===== src/rtl/toy_pack.sv =====
// Shared sizing and state encoding for the rename recovery controller.
package toy_pack;

  localparam int unsigned ARCH_ENTRY_NUM   = 32;
  localparam int unsigned PHY_REG_ID_WIDTH = 8;
  localparam int unsigned ARCH_ID_WIDTH    = $clog2(ARCH_ENTRY_NUM);

  typedef enum logic [1:0] {
    StIdle,
    StDrain,
    StRestore,
    StDone
  } recov_state_e;

endpackage


===== src/rtl/toy_rename_restore_lane_mux.sv =====
// Combinational indexed read of the committed int/fp mapping tables,
// one architectural entry per lane starting at idx.
module toy_rename_restore_lane_mux
  import toy_pack::*;
#(
  parameter int unsigned RESTORE_LANES = 4
) (
  input  logic [ARCH_ID_WIDTH-1:0]                         idx,
  input  logic [ARCH_ENTRY_NUM-1:0][PHY_REG_ID_WIDTH-1:0]  v_int_backup_phy_id,
  input  logic [ARCH_ENTRY_NUM-1:0][PHY_REG_ID_WIDTH-1:0]  v_fp_backup_phy_id,
  output logic [RESTORE_LANES-1:0][ARCH_ID_WIDTH-1:0]      v_lane_arch_id,
  output logic [RESTORE_LANES-1:0][PHY_REG_ID_WIDTH-1:0]   v_lane_int_phy_id,
  output logic [RESTORE_LANES-1:0][PHY_REG_ID_WIDTH-1:0]   v_lane_fp_phy_id
);

  always_comb begin
    v_lane_arch_id    = '0;
    v_lane_int_phy_id = '0;
    v_lane_fp_phy_id  = '0;
    for (int k = 0; k < int'(RESTORE_LANES); k++) begin
      // idx is always lane-aligned, so idx+k never wraps past the table end.
      v_lane_arch_id[k]    = idx + ARCH_ID_WIDTH'(k);
      v_lane_int_phy_id[k] = v_int_backup_phy_id[v_lane_arch_id[k]];
      v_lane_fp_phy_id[k]  = v_fp_backup_phy_id[v_lane_arch_id[k]];
    end
  end

endmodule


===== src/rtl/toy_rename_recovery_ctrl.sv =====
// Flush recovery sequencer: waits for commit to go idle, copies the committed
// rename mapping back into the speculative table, then triggers a free list rebuild.
module toy_rename_recovery_ctrl
  import toy_pack::*;
#(
  parameter int unsigned RESTORE_LANES = 4
) (
  input  logic                                            clk,
  input  logic                                            rst_n,
  input  logic                                            flush_valid,
  input  logic                                            commit_idle,
  input  logic [ARCH_ENTRY_NUM-1:0][PHY_REG_ID_WIDTH-1:0] v_int_backup_phy_id,
  input  logic [ARCH_ENTRY_NUM-1:0][PHY_REG_ID_WIDTH-1:0] v_fp_backup_phy_id,
  output logic                                            rename_stall,
  output logic [RESTORE_LANES-1:0]                        v_restore_en,
  output logic [RESTORE_LANES-1:0][ARCH_ID_WIDTH-1:0]     v_restore_arch_id,
  output logic [RESTORE_LANES-1:0][PHY_REG_ID_WIDTH-1:0]  v_restore_int_phy_id,
  output logic [RESTORE_LANES-1:0][PHY_REG_ID_WIDTH-1:0]  v_restore_fp_phy_id,
  output logic                                            free_list_rebuild,
  output logic                                            recover_done
);

  if ((ARCH_ENTRY_NUM % RESTORE_LANES) != 0) begin : gen_lane_check
    $error("ARCH_ENTRY_NUM must be a multiple of RESTORE_LANES");
  end

  localparam logic [ARCH_ID_WIDTH-1:0] LastIdx = ARCH_ID_WIDTH'(ARCH_ENTRY_NUM - RESTORE_LANES);
  localparam logic [ARCH_ID_WIDTH-1:0] IdxStep = ARCH_ID_WIDTH'(RESTORE_LANES);

  recov_state_e             state_q, state_d;
  logic [ARCH_ID_WIDTH-1:0] idx_q, idx_d;
  logic                     restore_active;

  always_ff @(posedge clk or negedge rst_n) begin
    if (!rst_n) begin
      state_q <= StIdle;
      idx_q   <= '0;
    end else begin
      state_q <= state_d;
      idx_q   <= idx_d;
    end
  end

  always_comb begin
    state_d        = state_q;
    idx_d          = idx_q;
    restore_active = 1'b0;
    case (state_q)
      StIdle: begin
        if (flush_valid) begin
          state_d = StDrain;
          idx_d   = '0;
        end
      end
      StDrain: begin
        if (flush_valid) begin
          idx_d = '0;
        end else if (commit_idle) begin
          state_d = StRestore;
        end
      end
      StRestore: begin
        if (commit_idle) begin
          restore_active = 1'b1;
          if (idx_q == LastIdx) begin
            idx_d   = '0;
            state_d = StDone;
          end else begin
            idx_d = idx_q + IdxStep;
          end
        end
        // A new flush overrides beat progress and restarts from entry 0.
        if (flush_valid) begin
          state_d = StDrain;
          idx_d   = '0;
        end
      end
      StDone: begin
        state_d = StIdle;
        if (flush_valid) begin
          state_d = StDrain;
          idx_d   = '0;
        end
      end
      default: begin
        state_d = StIdle;
        idx_d   = '0;
      end
    endcase
  end

  assign rename_stall      = (state_q != StIdle);
  assign v_restore_en      = {RESTORE_LANES{restore_active}};
  assign recover_done      = (state_q == StDone) && !flush_valid;
  assign free_list_rebuild = recover_done;

  toy_rename_restore_lane_mux #(
    .RESTORE_LANES(RESTORE_LANES)
  ) u_lane_mux (
    .idx                 (idx_q),
    .v_int_backup_phy_id (v_int_backup_phy_id),
    .v_fp_backup_phy_id  (v_fp_backup_phy_id),
    .v_lane_arch_id      (v_restore_arch_id),
    .v_lane_int_phy_id   (v_restore_int_phy_id),
    .v_lane_fp_phy_id    (v_restore_fp_phy_id)
  );

endmodule


===== config.mk =====
export PLATFORM = asap7
export DESIGN_NAME = toy_rename_recovery_ctrl
export DESIGN_NICKNAME = d
export VERILOG_FILES = /design/src/rtl/toy_pack.sv /design/src/rtl/toy_rename_restore_lane_mux.sv /design/src/rtl/toy_rename_recovery_ctrl.sv
export SDC_FILE = /design/constraint.sdc
export NUM_CORES = 1
export LEC_CHECK = 0
export BUFFER_PORTS_ARGS = -buffer_cell BUFx4_ASAP7_75t_R
export CORE_ASPECT_RATIO = 2
export CORE_UTILIZATION = 55
export CORNER = TC
export DETAILED_ROUTE_END_ITERATION = 10
export PLACE_DENSITY = 0.83
export REMOVE_ABC_BUFFERS = 1
export SETUP_SLACK_MARGIN = 5.0
export SLEW_MARGIN = 5
export SYNTH_ARGS = -nofsm -noshare
export SYNTH_HDL_FRONTEND = slang
export SYNTH_HIERARCHICAL = 1
export SYNTH_MINIMUM_KEEP_SIZE = 0
export SYNTH_SLANG_ARGS = --single-unit

===== constraint.sdc =====
# times in ps, capacitances in fF
create_clock -name clk -period 465 [get_ports clk]
set_input_delay 46.5 -clock clk [delete_from_list [all_inputs] [get_ports clk]]
set_output_delay 46.5 -clock clk [all_outputs]
set_load 0.5 [all_outputs]

==> metrics.sh, run 1 <==
TIMING.CRITICAL_PATH.BUF_INV=3
P_LEAK_nW=287
GRT_START_MAX_NET_PINS=555
STATUS='finished, violations left'
CHAIN_OF_CELLS_FORMING_THE_CRITICAL_PATH='INVx2 -> XNOR2x1 -> BUFx3 -> OR3x1 -> AO33x2 -> NOR2x2 -> BUFx4'
WORST_IR_DROP_VDD_V=0.00259
CRITPATHLAUNCHTYPE='flip-flop'
WORST_CLOCK_SKEW_PS=0.624
POWER-PER-CELL-AREA_nW_PER_UM2=2600
DIE-AREA_SQ_UM=624
BOUNDARYPINS=607
PORT_BUFFERS=598
NUMCTSBUFFERS=3
CRIT_REQUIRED_PS=419
CTS_RESIZED=0
P_TOTAL_mW=0.861
END_KIND='output pin'
WORST_PATH_DOMINANT_CELL_FAMILY='buffers and inverters'
FILLERS=2900
YS_TOP_CELLS_BY_AREA='OA211x2, NAND2x1, AO21x1'
CTS-ROOT-BUF='BUFx8'
NETLIST-CELL-TYPE-COUNT=48
CP_DATA_ARRIVAL_TIME_PS=416
SYNTH-WARNING-COUNT=33
ANTENNA_VIOLATING_NETS_POST_ROUTE=0
GRT_USE_TOTAL=0.199
ROUTE.VIAS.TOTAL=32700
GRT-OVFL-TOTAL=0
DRT_FIRST_ITER_VIOLATIONS=1542
CORE_AREA_SQ_UM=517
YOSYSTOPAREACELL='OA211x2'
FAILED_CHECKS='slew limit'
AREA_SHARE_OF_THE_LARGEST_CELL_TYPE_AFTER_SYNTHESIS=0.223
FINISH.UTILIZATION=0.640
POST-CTS-SETUP-BUFFERS=0
SYNTH_SEQ_CELLS=5
FINALWORSTSETUPSLACK_PS=2.97
CTS.HOLD.BUFFERS_ADDED=0
INITIAL_UTILIZATION=0.556
SHARE_OF_POST_ROUTE_CELLS_WITH_DRIVE_STRENGTH_ABOVE_1=0.507
KIND_OF_CRITICAL_PATH='flip-flop to output pin'
ROUTED_WIRE_LENGTH_MM=11.1
YS_SEQ_AREA_FRAC=0.00659
SLEW_OF_THE_PIN_WITH_THE_LOWEST_SLEW_MARGIN_PS=1666
CLKSINKCOUNT=5
VIAS_PER_CELL=9.21
REG2REG_SETUP_SLACK_PS=238
ASYNCSETRESETFLOPFRACSYNTH=1.00
CRIT_PATH_MAX_FANOUT=65
CPPEAKSTAGEDELAY_PS=84
DRT_FIRST_PASS_ITERS=5
CLASSIFICATION_OF_THE_WORST_SLACK_HOLD_PATH='input port to asynchronous set/reset pin'
MAX_CAP_VIOLATIONS=0
SLEW_VIOL_FINAL=916
HOLD_VIOLATIONS=0
CTS_HTREE_LEVELS=1
FMAXACHIEVABLE_MHz=2160
AREA_GROWTH_SYN_TO_LAYOUT_PCT=15.1
DIE-WIDTH_MICRONS=18.2
PERIOD_UTILIZATION=0.994
CLOCK_PIN_SLEW_REPORTED_FOR_THE_WORST_SETUP_AND_HOLD_PATHS_AFTER_CLOCK_TREE_SYNTHESIS_PS=9
FINAL_PERIOD_MINUS_WORST_SETUP_SLACK_PS=462
CRITPATHSLOWESTCELL='BUFx3'
SYNTHCELLS=3015
RR_WORST_DEPTH=4
GRT_SETUP_UNREPAIRED='false'
SYNTH.CELL_AREA_SQ_UM=288
NUMBER_OF_ANTENNA_DIODES=0
FINALNETCOUNT=3831
GP_CONGESTION=0.604
YS.FLOP_TYPE='DFFASRHQNx1'
FINISH_STAGE_SETUP_VIOLS=0
SYN_AVG_CELL_AREA_SQ_UM=0.0954
TRITONCTS='built'
WL_PER_CELL_MICRONS=3.11
NETLIST_TOP_CELLS_COUNT='NAND2x1, OA211x2, AO21x1, OR3x1, INVx1'
CELL_AREA_AFTER_LAYOUT_SQ_UM=331
GRT_FIRST_PASS_WIRELENGTH_MM=15.8
DIE-HEIGHT_MICRONS=34.3
TOTALNEGATIVESETUPSLACK_PS=0
PLACE_WORST_SETUP_SLACK_PS=65.3
CTSLONGESTPATHBUFFERS=2
CLK-INSERTION-DELAY-LATE_PS=41
DETAILED_PLACE.AREA_SQ_UM=331
R2R-END='idx_q[3]$_DFFE_PN0P_'
R2R_START='idx_q[2]$_DFFE_PN0P_'
ROUTE.DETAILED.DRC=0
VIAS_IN_THE_FIRST_GLOBAL_ROUTE=29600
HPWL_MM=7.75
FP-ROW-COUNT=119
WORST_SLEW_MARGIN_REL=-4.21
==> stage by stage <==
stage | instances | hold slack [ps]
global route | 3552 | 1.93
finish | 3552 | 2.34
floorplan | 2678 | 25.3
CTS | 3552 | 1.64
detailed placement | 3548 | 46.6
global placement | 3548 | 46.4
==> cells by family (layout without fill, tap and decap cells) <==
family,Yosys count,after routing,synth area share
xor gates and xnor gates,9,9,0.00522
and+or+nand+nor,1188,1188,0.370
AOI/OAI and AO/OA,1177,1177,0.472
DFF,5,5,0.00659
buffers and inverters,634,920,0.146
other,2,15,0.000304
==> cell type report <==
class                   instances  area (sq um)  area share
multi-input cells            2374           244       0.736
tie cells                      15         0.656     0.00198
clock buffers                   4         0.598     0.00181
repair buffers                632          64.6       0.195
flip-flops and latches          5          1.90     0.00572
well taps                     238          6.94      0.0210
inverters                     284          12.7      0.0383
==> power breakdown <==
part / switching (mW) / internal [mW]
sequential: 0.00103 / 0.00859
clock: 0.00610 / 0.0238
combinational: 0.356 / 0.465
==> worst max-delay path by stage <==
stage                               from                  endpoint  slack, ps  cells past startpoint
global placement    idx_q[3]$_DFFE_PN0P_  v_restore_int_phy_id[19]         68                      8
CTS                 idx_q[2]$_DFFE_PN0P_  v_restore_int_phy_id[16]         19                      8
floorplan           idx_q[2]$_DFFE_PN0P_   v_restore_fp_phy_id[13]       -342                      6
detailed placement  idx_q[2]$_DFFE_PN0P_   v_restore_fp_phy_id[29]         65                      7
global route        idx_q[2]$_DFFE_PN0P_   v_restore_fp_phy_id[29]          5                      7
finish              idx_q[2]$_DFFE_PN0P_   v_restore_fp_phy_id[30]          3                      7
==> routing by layer <==
layer  GRT usage  wire, microns  vias to the layer above
M1             -              -                    11600
M2         0.379           2740                    16400
M3         0.416           5340                     3982
M4        0.0794           2020                      737
M5        0.0934            918                       18
M6       0.00132             17                       11
M7       0.00291             18                        -
==> registers in the layout, indices dropped and copies added (netlist names) <==
signal / cells
idx_q: 3
state_q: 2
==> worst register-to-register path, stage delays in order, from the launching register on <==
cell	delay (ps)
DFFASRHQNx1	67
INVx2	38
BUFx3	40
AND4x1	37
AO32x1	27
==> layout by cell type (no fill, tap or decap), types with 3 or more instances in the layout <==
| cell | netlist | routed |
|---|---|---|
| BUFx4 | 0 | 599 |
| NAND2x1 | 551 | 551 |
| OA211x2 | 551 | 551 |
| AO21x1 | 283 | 283 |
| OR3x1 | 281 | 281 |
| INVx1 | 277 | 273 |
| AND2x2 | 244 | 244 |
| AO22x1 | 77 | 77 |
| AO33x2 | 63 | 63 |
| OA21x2 | 46 | 46 |
| AO221x1 | 46 | 46 |
| AO222x2 | 36 | 36 |
| NOR2x2 | 33 | 33 |
| OR2x2 | 27 | 27 |
| AO32x1 | 26 | 26 |
| BUFx3 | 81 | 24 |
| NOR2x1 | 21 | 21 |
| AND3x1 | 14 | 14 |
| OAI21x1 | 10 | 10 |
| AO21x2 | 10 | 10 |
| TIELOx1 | 1 | 10 |
| OR4x1 | 9 | 9 |
| BUFx6f | 14 | 8 |
| OA22x2 | 8 | 8 |
| AOI22x1 | 7 | 7 |
| INVx2 | 2 | 6 |
| DFFASRHQNx1 | 5 | 5 |
| TIEHIx1 | 1 | 5 |
| AOI21x1 | 5 | 5 |
| INVx3 | 4 | 4 |
| XNOR2x2 | 4 | 4 |
| XNOR2x1 | 4 | 4 |
| BUFx8 | 0 | 3 |
Note: power is estimated with default switching activity, not from simulation.
==> run 2: changes to the inputs <==
--- a/config.mk
+++ b/config.mk
@@ -5,12 +5,13 @@
 export SDC_FILE = /design/constraint.sdc
 export NUM_CORES = 1
 export LEC_CHECK = 0
+export ABC_AREA = 1
 export BUFFER_PORTS_ARGS = -buffer_cell BUFx4_ASAP7_75t_R
 export CORE_ASPECT_RATIO = 2
 export CORE_UTILIZATION = 55
 export CORNER = TC
 export DETAILED_ROUTE_END_ITERATION = 10
-export PLACE_DENSITY = 0.83
+export PLACE_DENSITY = 0.82
 export REMOVE_ABC_BUFFERS = 1
 export SETUP_SLACK_MARGIN = 5.0
 export SLEW_MARGIN = 5
==> metrics.sh, run 2 <==
FMAXACHIEVABLE_MHz=2170  # +0.21%
FINISH.UTILIZATION=0.640  # -0.000658
YOSYSTOPAREACELL='NOR2x1'
CTS_HTREE_LEVELS=1  # unchanged
FINALNETCOUNT=4613  # +20%
CTS-ROOT-BUF='BUFx8'
XOR_XNOR_CELL_AREA_SHARE_OF_THE_YOSYS_NETLIST=0.00328  # -0.00194
ANTENNA_VIOLATING_NETS_POST_ROUTE=0  # unchanged
POWER_REPORT.INTERNAL_TOTAL_mW=1.01  # +100%
VIAS_IN_THE_FIRST_GLOBAL_ROUTE=29300  # -0.90%
POWER.SWITCHING_FRACTION=0.551  # +0.129
WORST_IR_DROP_VDD_V=0.00335  # +30%
FINALWORSTSETUPSLACK_PS=3.93  # +0.956 ps
STATUS='finished, violations left'
REG2REG_SETUP_SLACK_PS=237  # about the same
LARGEST_REGISTER_FFS=3  # unchanged
CHAIN_OF_CELLS_FORMING_THE_CRITICAL_PATH='INVx1 -> NOR2x1 -> INVx2 -> OAI21x1 -> BUFx12 -> BUFx24 -> OAI21x1 -> AOI21x1 -> OAI21x1 -> NAND2x1 -> BUFx4'
GRT_SETUP_UNREPAIRED='false'
DETAILED_PLACE.AREA_SQ_UM=394  # +19%
POWER-PER-CELL-AREA_nW_PER_UM2=5720  # +120%
DRT_FIRST_PASS_ITERS=4  # -1
ROUTE.DETAILED.DRC=0  # unchanged
FINAL_PERIOD_MINUS_WORST_SETUP_SLACK_PS=461  # -0.956 ps
ROUTED_WIRE_LENGTH_MM=10.5  # -5.1%
CLASSIFICATION_OF_THE_WORST_SLACK_HOLD_PATH='input port to asynchronous set/reset pin'
FAILED_CHECKS='slew limit'
KIND_OF_CRITICAL_PATH='flip-flop to output pin'
GP_CONGESTION=0.591  # -2.1%
SYN_AVG_CELL_AREA_SQ_UM=0.0917  # -3.9%
CRIT_REQUIRED_PS=419  # about the same
CRIT_PATH_MAX_FANOUT=37  # -43%
AREA_SHARE_OF_THE_LARGEST_CELL_TYPE_AFTER_SYNTHESIS=0.219  # -0.00442
CELL_COUNT_AFTER_PLACEMENT=4345  # +22%
YS_TOP_CELLS_BY_AREA='NOR2x1, NAND2x1, OAI21x1'
SYNTH_COMB_AREA_LEADER='simple AND/OR/NAND/NOR gates'
AREA_GROWTH_SYN_TO_LAYOUT_PCT=15.3
HOLD_VIOLATIONS=0  # unchanged
GRT_FIRST_PASS_WIRELENGTH_MM=15.5  # -2.4%
YS_SEQ_AREA_FRAC=0.00553  # -0.00106
SYNTH.CELL_AREA_SQ_UM=343  # +19%
NETLIST_TOP_CELLS_COUNT='NOR2x1, NAND2x1, OAI21x1, INVx1, AOI21x1'
REG_TOP3='idx_q x3, state_q x2'
FINISH_STAGE_SETUP_VIOLS=0  # unchanged
LAYOUT.CELLS.MOST_COMMON='NOR2x1'
TOTALNEGATIVESETUPSLACK_PS=0  # unchanged
P_TOTAL_mW=2.26  # +160%
WORST_CLOCK_SKEW_PS=0.524  # -0.100 ps
PLACE_WORST_SETUP_SLACK_PS=63.7  # -1.59 ps
SYNTH_SIMPLE_GATE_AREA_SHARE=0.536  # +0.165
FP-ROW-COUNT=130  # +9.2%
CRIT_PATH_FREQUENT_CELL='OAI21x1'
GRT-OVFL-TOTAL=0  # unchanged
ASYNCSETRESETFLOPFRACSYNTH=1.00  # unchanged
REGMOSTFLOPS='idx_q'
POWER.SHARE.COMBINATIONAL=0.978  # +0.024
SYNTH_MOST_COMMON_CELL='NOR2x1'
YS.FLOP_TYPE='DFFASRHQNx1'
SYNTH_COMPOUND_AREA_FRAC=0.344  # -0.128
SYNTHCELLS=3739  # +24%
NUMCTSBUFFERS=3  # unchanged
CPPEAKSTAGEDELAY_PS=58  # -26 ps
ROUTE.VIAS.TOTAL=31800  # -2.8%
P_LEAK_nW=315  # +9.7%
P_SEQ_FRAC=0.009  # -0.002
FINAL_CELL_MIX='NOR2x1, NAND2x1, BUFx4'
CRITPATHLAUNCHTYPE='flip-flop'
LAYOUTNONFILLERINSTCOUNT=4356  # +23%
TIMING.CRITICAL_PATH.BUF_INV=5  # +2
CLK-INSERTION-DELAY-LATE_PS=41  # about the same
FILLERS=3629  # +25%
TRITONCTS='built'
CRITPATHSLOWESTCELL='DFFASRHQNx1'
SYNTH-WARNING-COUNT=33  # unchanged
DIE-WIDTH_MICRONS=19.7  # +8.2%
DIE-HEIGHT_MICRONS=37.3  # +8.6%
NUMBER_OF_ANTENNA_DIODES=0  # unchanged
HOLD_SLACK_PS=2.66  # +0.316 ps
ROUTE.LAYER.M2.WL_MM=3.00  # +9.7%
CP_DATA_ARRIVAL_TIME_PS=415  # about the same
SLEW_VIOL_FINAL=1037  # +13%
WL_PER_CELL_MICRONS=2.41  # -23%
CLOCK_PIN_SLEW_REPORTED_FOR_THE_WORST_SETUP_AND_HOLD_PATHS_AFTER_CLOCK_TREE_SYNTHESIS_PS=9  # about the same
NETLIST-CELL-TYPE-COUNT=32  # -33%
PORT_BUFFERS=598  # unchanged
CTSLONGESTPATHBUFFERS=2  # unchanged
CELL_AREA_AFTER_LAYOUT_SQ_UM=395  # +19%
M3ROUTEDLENGTH_MM=5.64  # +5.7%
CLOCK_POWER_SHARE=0.013  # -0.022
BOUNDARYPINS=607  # unchanged
PERIOD_UTILIZATION=0.992  # -0.00206
END_KIND='output pin'
WORST_SLEW_MARGIN_REL=-12.2  # -8.02
VIAS_PER_CELL=7.29  # -21%
WORST_PATH_DOMINANT_CELL_FAMILY='buffers and inverters'
YOSYS.AREA_SHARE.ADDER=0  # unchanged
SWITCHINGPOWER_mW=1.25  # +240%
INITIAL_UTILIZATION=0.555  # -0.00168
CLKSINKCOUNT=5  # unchanged
M4ROUTEDLENGTH_MM=1.38  # -32%
HPWL_MM=7.75  # about the same
GRT_START_MAX_NET_PINS=935  # +68%
GRT_USE_TOTAL=0.167  # -0.0320
DIE-AREA_SQ_UM=733  # +17%
SYNTH_SEQ_CELLS=5  # unchanged
SHARE_OF_POST_ROUTE_CELLS_WITH_DRIVE_STRENGTH_ABOVE_1=0.252  # -0.254
MAX_CAP_VIOLATIONS=0  # unchanged
SLEW_OF_THE_PIN_WITH_THE_LOWEST_SLEW_MARGIN_PS=4233  # +2566 ps
CORE_AREA_SQ_UM=618  # +20%
DRT_FIRST_ITER_VIOLATIONS=393  # -75%
run 2: changes by cell type after synthesis, moves of 77 or more:
| cell | before | now |
|---|---|---|
| NOR2x1 | 21 | 858 |
| OA211x2 | 551 | 0 |
| OAI21x1 | 10 | 505 |
| OR3x1 | 281 | 8 |
| NAND2x1 | 551 | 820 |
| AOI21x1 | 5 | 273 |
| AO21x1 | 283 | 120 |
| AND2x2 | 244 | 145 |
| OR2x2 | 27 | 123 |
| AO22x1 | 77 | 0 |
run 2: kinds of logic (layout without fill, tap and decap cells):
family          count (synthesis)  after routing
simple gates                 2048           2048
compound gates               1039           1039
buf+inv                       638            987
xor+xnor                        7              7
flops                           5              5
other cells                     2             10
run 2: path summary, 6_finish.rpt:
| path | startpoint | end | depth (start not counted) |
|---|---|---|---|
| hold / removal | rst_n | state_q[1]$_DFFE_PN0P_ | 1 |
| max in group asynchronous | rst_n | idx_q[2]$_DFFE_PN0P_ | 1 |
| min in group clk | flush_valid | idx_q[4]$_DFFE_PN0P_ | 3 |
| setup / recovery | idx_q[2]$_DFFE_PN0P_ | v_restore_int_phy_id[24] | 11 |
| hold reg to reg | idx_q[4]$_DFFE_PN0P_ | idx_q[4]$_DFFE_PN0P_ | 3 |
| setup reg to reg | idx_q[3]$_DFFE_PN0P_ | idx_q[3]$_DFFE_PN0P_ | 4 |
run 2: per-layer routing:
layer | up-vias | track usage
M4 | 383 | 0.0437
M3 | 2452 | 0.391
M7 | - | 0
M2 | 16500 | 0.324
M6 | 0 | 0
M5 | 2 | 0.0409
M1 | 12500 | -
run 2: layout make-up:
cell class	count	area (sq um)	share of cell area
multi-input combinational	3094	303	0.766
timing repair buffer	646	67.1	0.170
inverter	337	15.1	0.0381
tap	260	7.58	0.0192
sequential	5	1.90	0.00479
clock buffer	4	0.598	0.00151
tie	10	0.437	0.00111
run 2: what timing repair did:
action	in CTS	in global routing
gates resized for setup	0	3
hold buffers	0	0
endpoints found under the setup margin	0	10
setup buffers	0	5
run 2: power by group through the flow:
stage | Clock (mW) | Combinational (mW) | Sequential [mW]
floorplan | 0 | 1.65 | 0.0208
global placement | 0 | 1.98 | 0.0214
detailed placement | 0 | 1.99 | 0.0215
CTS | 0.0299 | 1.99 | 0.0214
global route | 0.0309 | 2.19 | 0.0211
finish | 0.0298 | 2.21 | 0.0208
==> run 3: changes to the inputs <==
==> constraint.sdc (replaced) <==
# times in ps, capacitances in fF
create_clock -name clk -period 465 [get_ports clk]
set_input_delay 23.25 -clock clk [delete_from_list [all_inputs] [get_ports clk]]
set_output_delay 23.25 -clock clk [all_outputs]
set_load 0.5 [all_outputs]
==> metrics.sh, run 3 (synthesis gave the netlist of run 2 again) <==
M3ROUTEDLENGTH_MM=5.65  # +0.14%
P_SEQ_FRAC=0.010  # about the same
DIE-WIDTH_MICRONS=19.7  # unchanged
ROUTE.LAYER.M2.WL_MM=3.03  # +0.90%
WORST_CLOCK_SKEW_PS=0.495  # -0.0295 ps
CRITPATHLAUNCHTYPE='flip-flop'
CLKSINKCOUNT=5  # unchanged
FINAL_CELL_MIX='NOR2x1, NAND2x1, BUFx4'
ROUTE.VIAS.TOTAL=31900  # +0.37%
REGMOSTFLOPS='idx_q'
MAX_CAP_VIOLATIONS=0  # unchanged
GP_CONGESTION=0.583  # -1.4%
NUMCTSBUFFERS=3  # unchanged
POWER.SWITCHING_FRACTION=0.581  # +0.0293
SHARE_OF_POST_ROUTE_CELLS_WITH_DRIVE_STRENGTH_ABOVE_1=0.250  # -0.00195
CELL_AREA_AFTER_LAYOUT_SQ_UM=394  # -0.35%
PERIOD_UTILIZATION=0.952  # -0.0393
WL_PER_CELL_MICRONS=2.43  # +0.95%
REG2REG_SETUP_SLACK_PS=206  # -31 ps
DRT_FIRST_PASS_ITERS=4  # unchanged
CTSLONGESTPATHBUFFERS=2  # unchanged
CTS-ROOT-BUF='BUFx8'
HOLD_VIOLATIONS=0  # unchanged
RR_WORST_DEPTH=4  # unchanged
R2R_START='idx_q[3]$_DFFE_PN0P_'
FINALNETCOUNT=4601  # -0.26%
VIAS_IN_THE_FIRST_GLOBAL_ROUTE=29600  # +0.88%
FAILED_CHECKS='slew limit'
DIE-AREA_SQ_UM=733  # unchanged
CRIT_REQUIRED_PS=442  # +23 ps
GRT_START_MAX_NET_PINS=935  # unchanged
POWER-PER-CELL-AREA_nW_PER_UM2=5440  # -4.8%
DETAILED_PLACE.AREA_SQ_UM=393  # -0.16%
FINAL_PERIOD_MINUS_WORST_SETUP_SLACK_PS=443  # -18.3 ps
REG_TOP3='idx_q x3, state_q x2'
DRT_FIRST_ITER_VIOLATIONS=419  # +6.6%
GRT_SETUP_UNREPAIRED='false'
AREA_GROWTH_SYN_TO_LAYOUT_PCT=14.9
CLK-INSERTION-DELAY-LATE_PS=41  # about the same
PLACE_WORST_SETUP_SLACK_PS=57.6  # -6.09 ps
LAYOUTNONFILLERINSTCOUNT=4344  # -0.28%
SLEW_OF_THE_PIN_WITH_THE_LOWEST_SLEW_MARGIN_PS=1245  # -2988 ps
FINISH_STAGE_SETUP_VIOLS=0  # unchanged
WORST_IR_DROP_VDD_V=0.00413  # +23%
P_TOTAL_mW=2.14  # -5.2%
POWER.SHARE.COMBINATIONAL=0.976  # -0.002
WORST_SLEW_MARGIN_REL=-2.89  # +9.34
CLOCK_POWER_SHARE=0.014  # about the same
ROUTED_WIRE_LENGTH_MM=10.6  # +0.67%
STATUS='finished, violations left'
CRIT_PATH_MAX_FANOUT=32  # -14%
CRITPATHSLOWESTCELL='BUFx3'
CHAIN_OF_CELLS_FORMING_THE_CRITICAL_PATH='INVx2 -> XOR2x2 -> BUFx3 -> AOI21x1 -> OAI21x1 -> NAND2x1 -> BUFx4'
ANTENNA_VIOLATING_NETS_POST_ROUTE=0  # unchanged
CELL_COUNT_AFTER_PLACEMENT=4338  # -0.16%
CORE_AREA_SQ_UM=618  # unchanged
FP-ROW-COUNT=130  # unchanged
GRT_FIRST_PASS_WIRELENGTH_MM=15.5  # +0.38%
BOUNDARYPINS=607  # unchanged
LARGEST_REGISTER_FFS=3  # unchanged
NUMBER_OF_ANTENNA_DIODES=0  # unchanged
LAYOUT.CELLS.MOST_COMMON='NOR2x1'
END_KIND='output pin'
VIAS_PER_CELL=7.34  # +0.65%
P_LEAK_nW=313  # -0.68%
SLEW_VIOL_FINAL=991  # -4.4%
POWER_REPORT.INTERNAL_TOTAL_mW=0.899  # -11%
ROUTE.DETAILED.DRC=0  # unchanged
CLASSIFICATION_OF_THE_WORST_SLACK_HOLD_PATH='input port to asynchronous set/reset pin'
WORST_PATH_DOMINANT_CELL_FAMILY='buffers and inverters'
FINALWORSTSETUPSLACK_PS=22.2  # +18.3 ps
CPPEAKSTAGEDELAY_PS=78  # +20 ps
TIMING.CRITICAL_PATH.BUF_INV=3  # -2
CP_DATA_ARRIVAL_TIME_PS=420  # +5 ps
INITIAL_UTILIZATION=0.555  # unchanged
TOTALNEGATIVESETUPSLACK_PS=0  # unchanged
DIE-HEIGHT_MICRONS=37.3  # unchanged
GRT-OVFL-TOTAL=0  # unchanged
KIND_OF_CRITICAL_PATH='flip-flop to output pin'
TRITONCTS='built'
PORT_BUFFERS=598  # unchanged
FMAXACHIEVABLE_MHz=2260  # +4.1%
R2R-END='idx_q[3]$_DFFE_PN0P_'
POST-CTS-SETUP-BUFFERS=0  # unchanged
CTS_HTREE_LEVELS=1  # unchanged
GRT_USE_TOTAL=0.169  # +0.00122
M4ROUTEDLENGTH_MM=1.38  # about the same
SWITCHINGPOWER_mW=1.25  # -0.12%
CLOCK_PIN_SLEW_REPORTED_FOR_THE_WORST_SETUP_AND_HOLD_PATHS_AFTER_CLOCK_TREE_SYNTHESIS_PS=9  # about the same
HPWL_MM=7.71  # -0.52%
## run 3: cell count changes in the layout (fill, tap and decap cells not counted), sizes merged
cell / change
BUF: -12
## run 3: timing repair
action / 4_1_cts / 5_1_grt
hold buffers: 2 / 0
resized for setup: 0 / 4
hold endpoints to repair: 5 / 0
setup endpoints to repair: 0 / 8
## run 3: cell type report
type                            instances  area [sq um]
Timing Repair Buffer                  634          65.7
Tap cell                              260          7.58
Clock buffer                            4         0.598
Inverter                              337          15.1
Tie cell                               10         0.437
Fill cell                            3675           224
Multi-Input combinational cell       3094           303
Sequential cell                         5          1.90
## run 3: worst max-delay path by stage
| stage | from | endpoint | depth (start not counted) | slack (ps) |
|---|---|---|---|---|
| 2_1_floorplan | idx_q[2]$_DFFE_PN0P_ | v_restore_fp_phy_id[25] | 9 | -1540 |
| 3_3_place_gp | idx_q[2]$_DFFE_PN0P_ | v_restore_fp_phy_id[27] | 10 | 63 |
| 3_5_place_dp | idx_q[2]$_DFFE_PN0P_ | v_restore_fp_phy_id[27] | 10 | 58 |
| 4_1_cts | idx_q[2]$_DFFE_PN0P_ | v_restore_fp_phy_id[27] | 10 | 11 |
| 5_1_grt | idx_q[2]$_DFFE_PN0P_ | v_restore_int_phy_id[31] | 11 | 12 |
| 6_report | idx_q[3]$_DFFE_PN0P_ | v_restore_int_phy_id[31] | 7 | 22 |
## run 3: per-stage QoR
step | hold slack [ps] | util
CTS | 15.2 | 0.637
global route | 17.1 | 0.638
floorplan | 2.09 | -
detailed placement | 24.0 | 0.636
global placement | 23.8 | 0.636
finish | 17.1 | 0.638
## run 3: power groups by stage
stage | clock network [mW] | logic (mW) | registers (mW)
finish | 0.0298 | 2.09 | 0.0216
CTS | 0.0300 | 1.99 | 0.0213
global placement | 0 | 1.98 | 0.0214
global route | 0.0307 | 2.16 | 0.0218
detailed placement | 0 | 1.99 | 0.0215
floorplan | 0 | 1.65 | 0.0208
## run 3: worst register-to-register path, stage by stage, from the launching register on
cell         delay, ps
DFFASRHQNx1         71
INVx2               54
BUFx3               76
NAND2x1             28
OAI21x1             11
## run 3: metal layers
metal,up-vias,share of wire,track usage
M7,-,0,0
M6,0,0,0
M3,2506,0.54,0.393
M4,384,0.13,0.0469
M1,12400,-,-
M5,2,0.047,0.0452
M2,16600,0.29,0.321
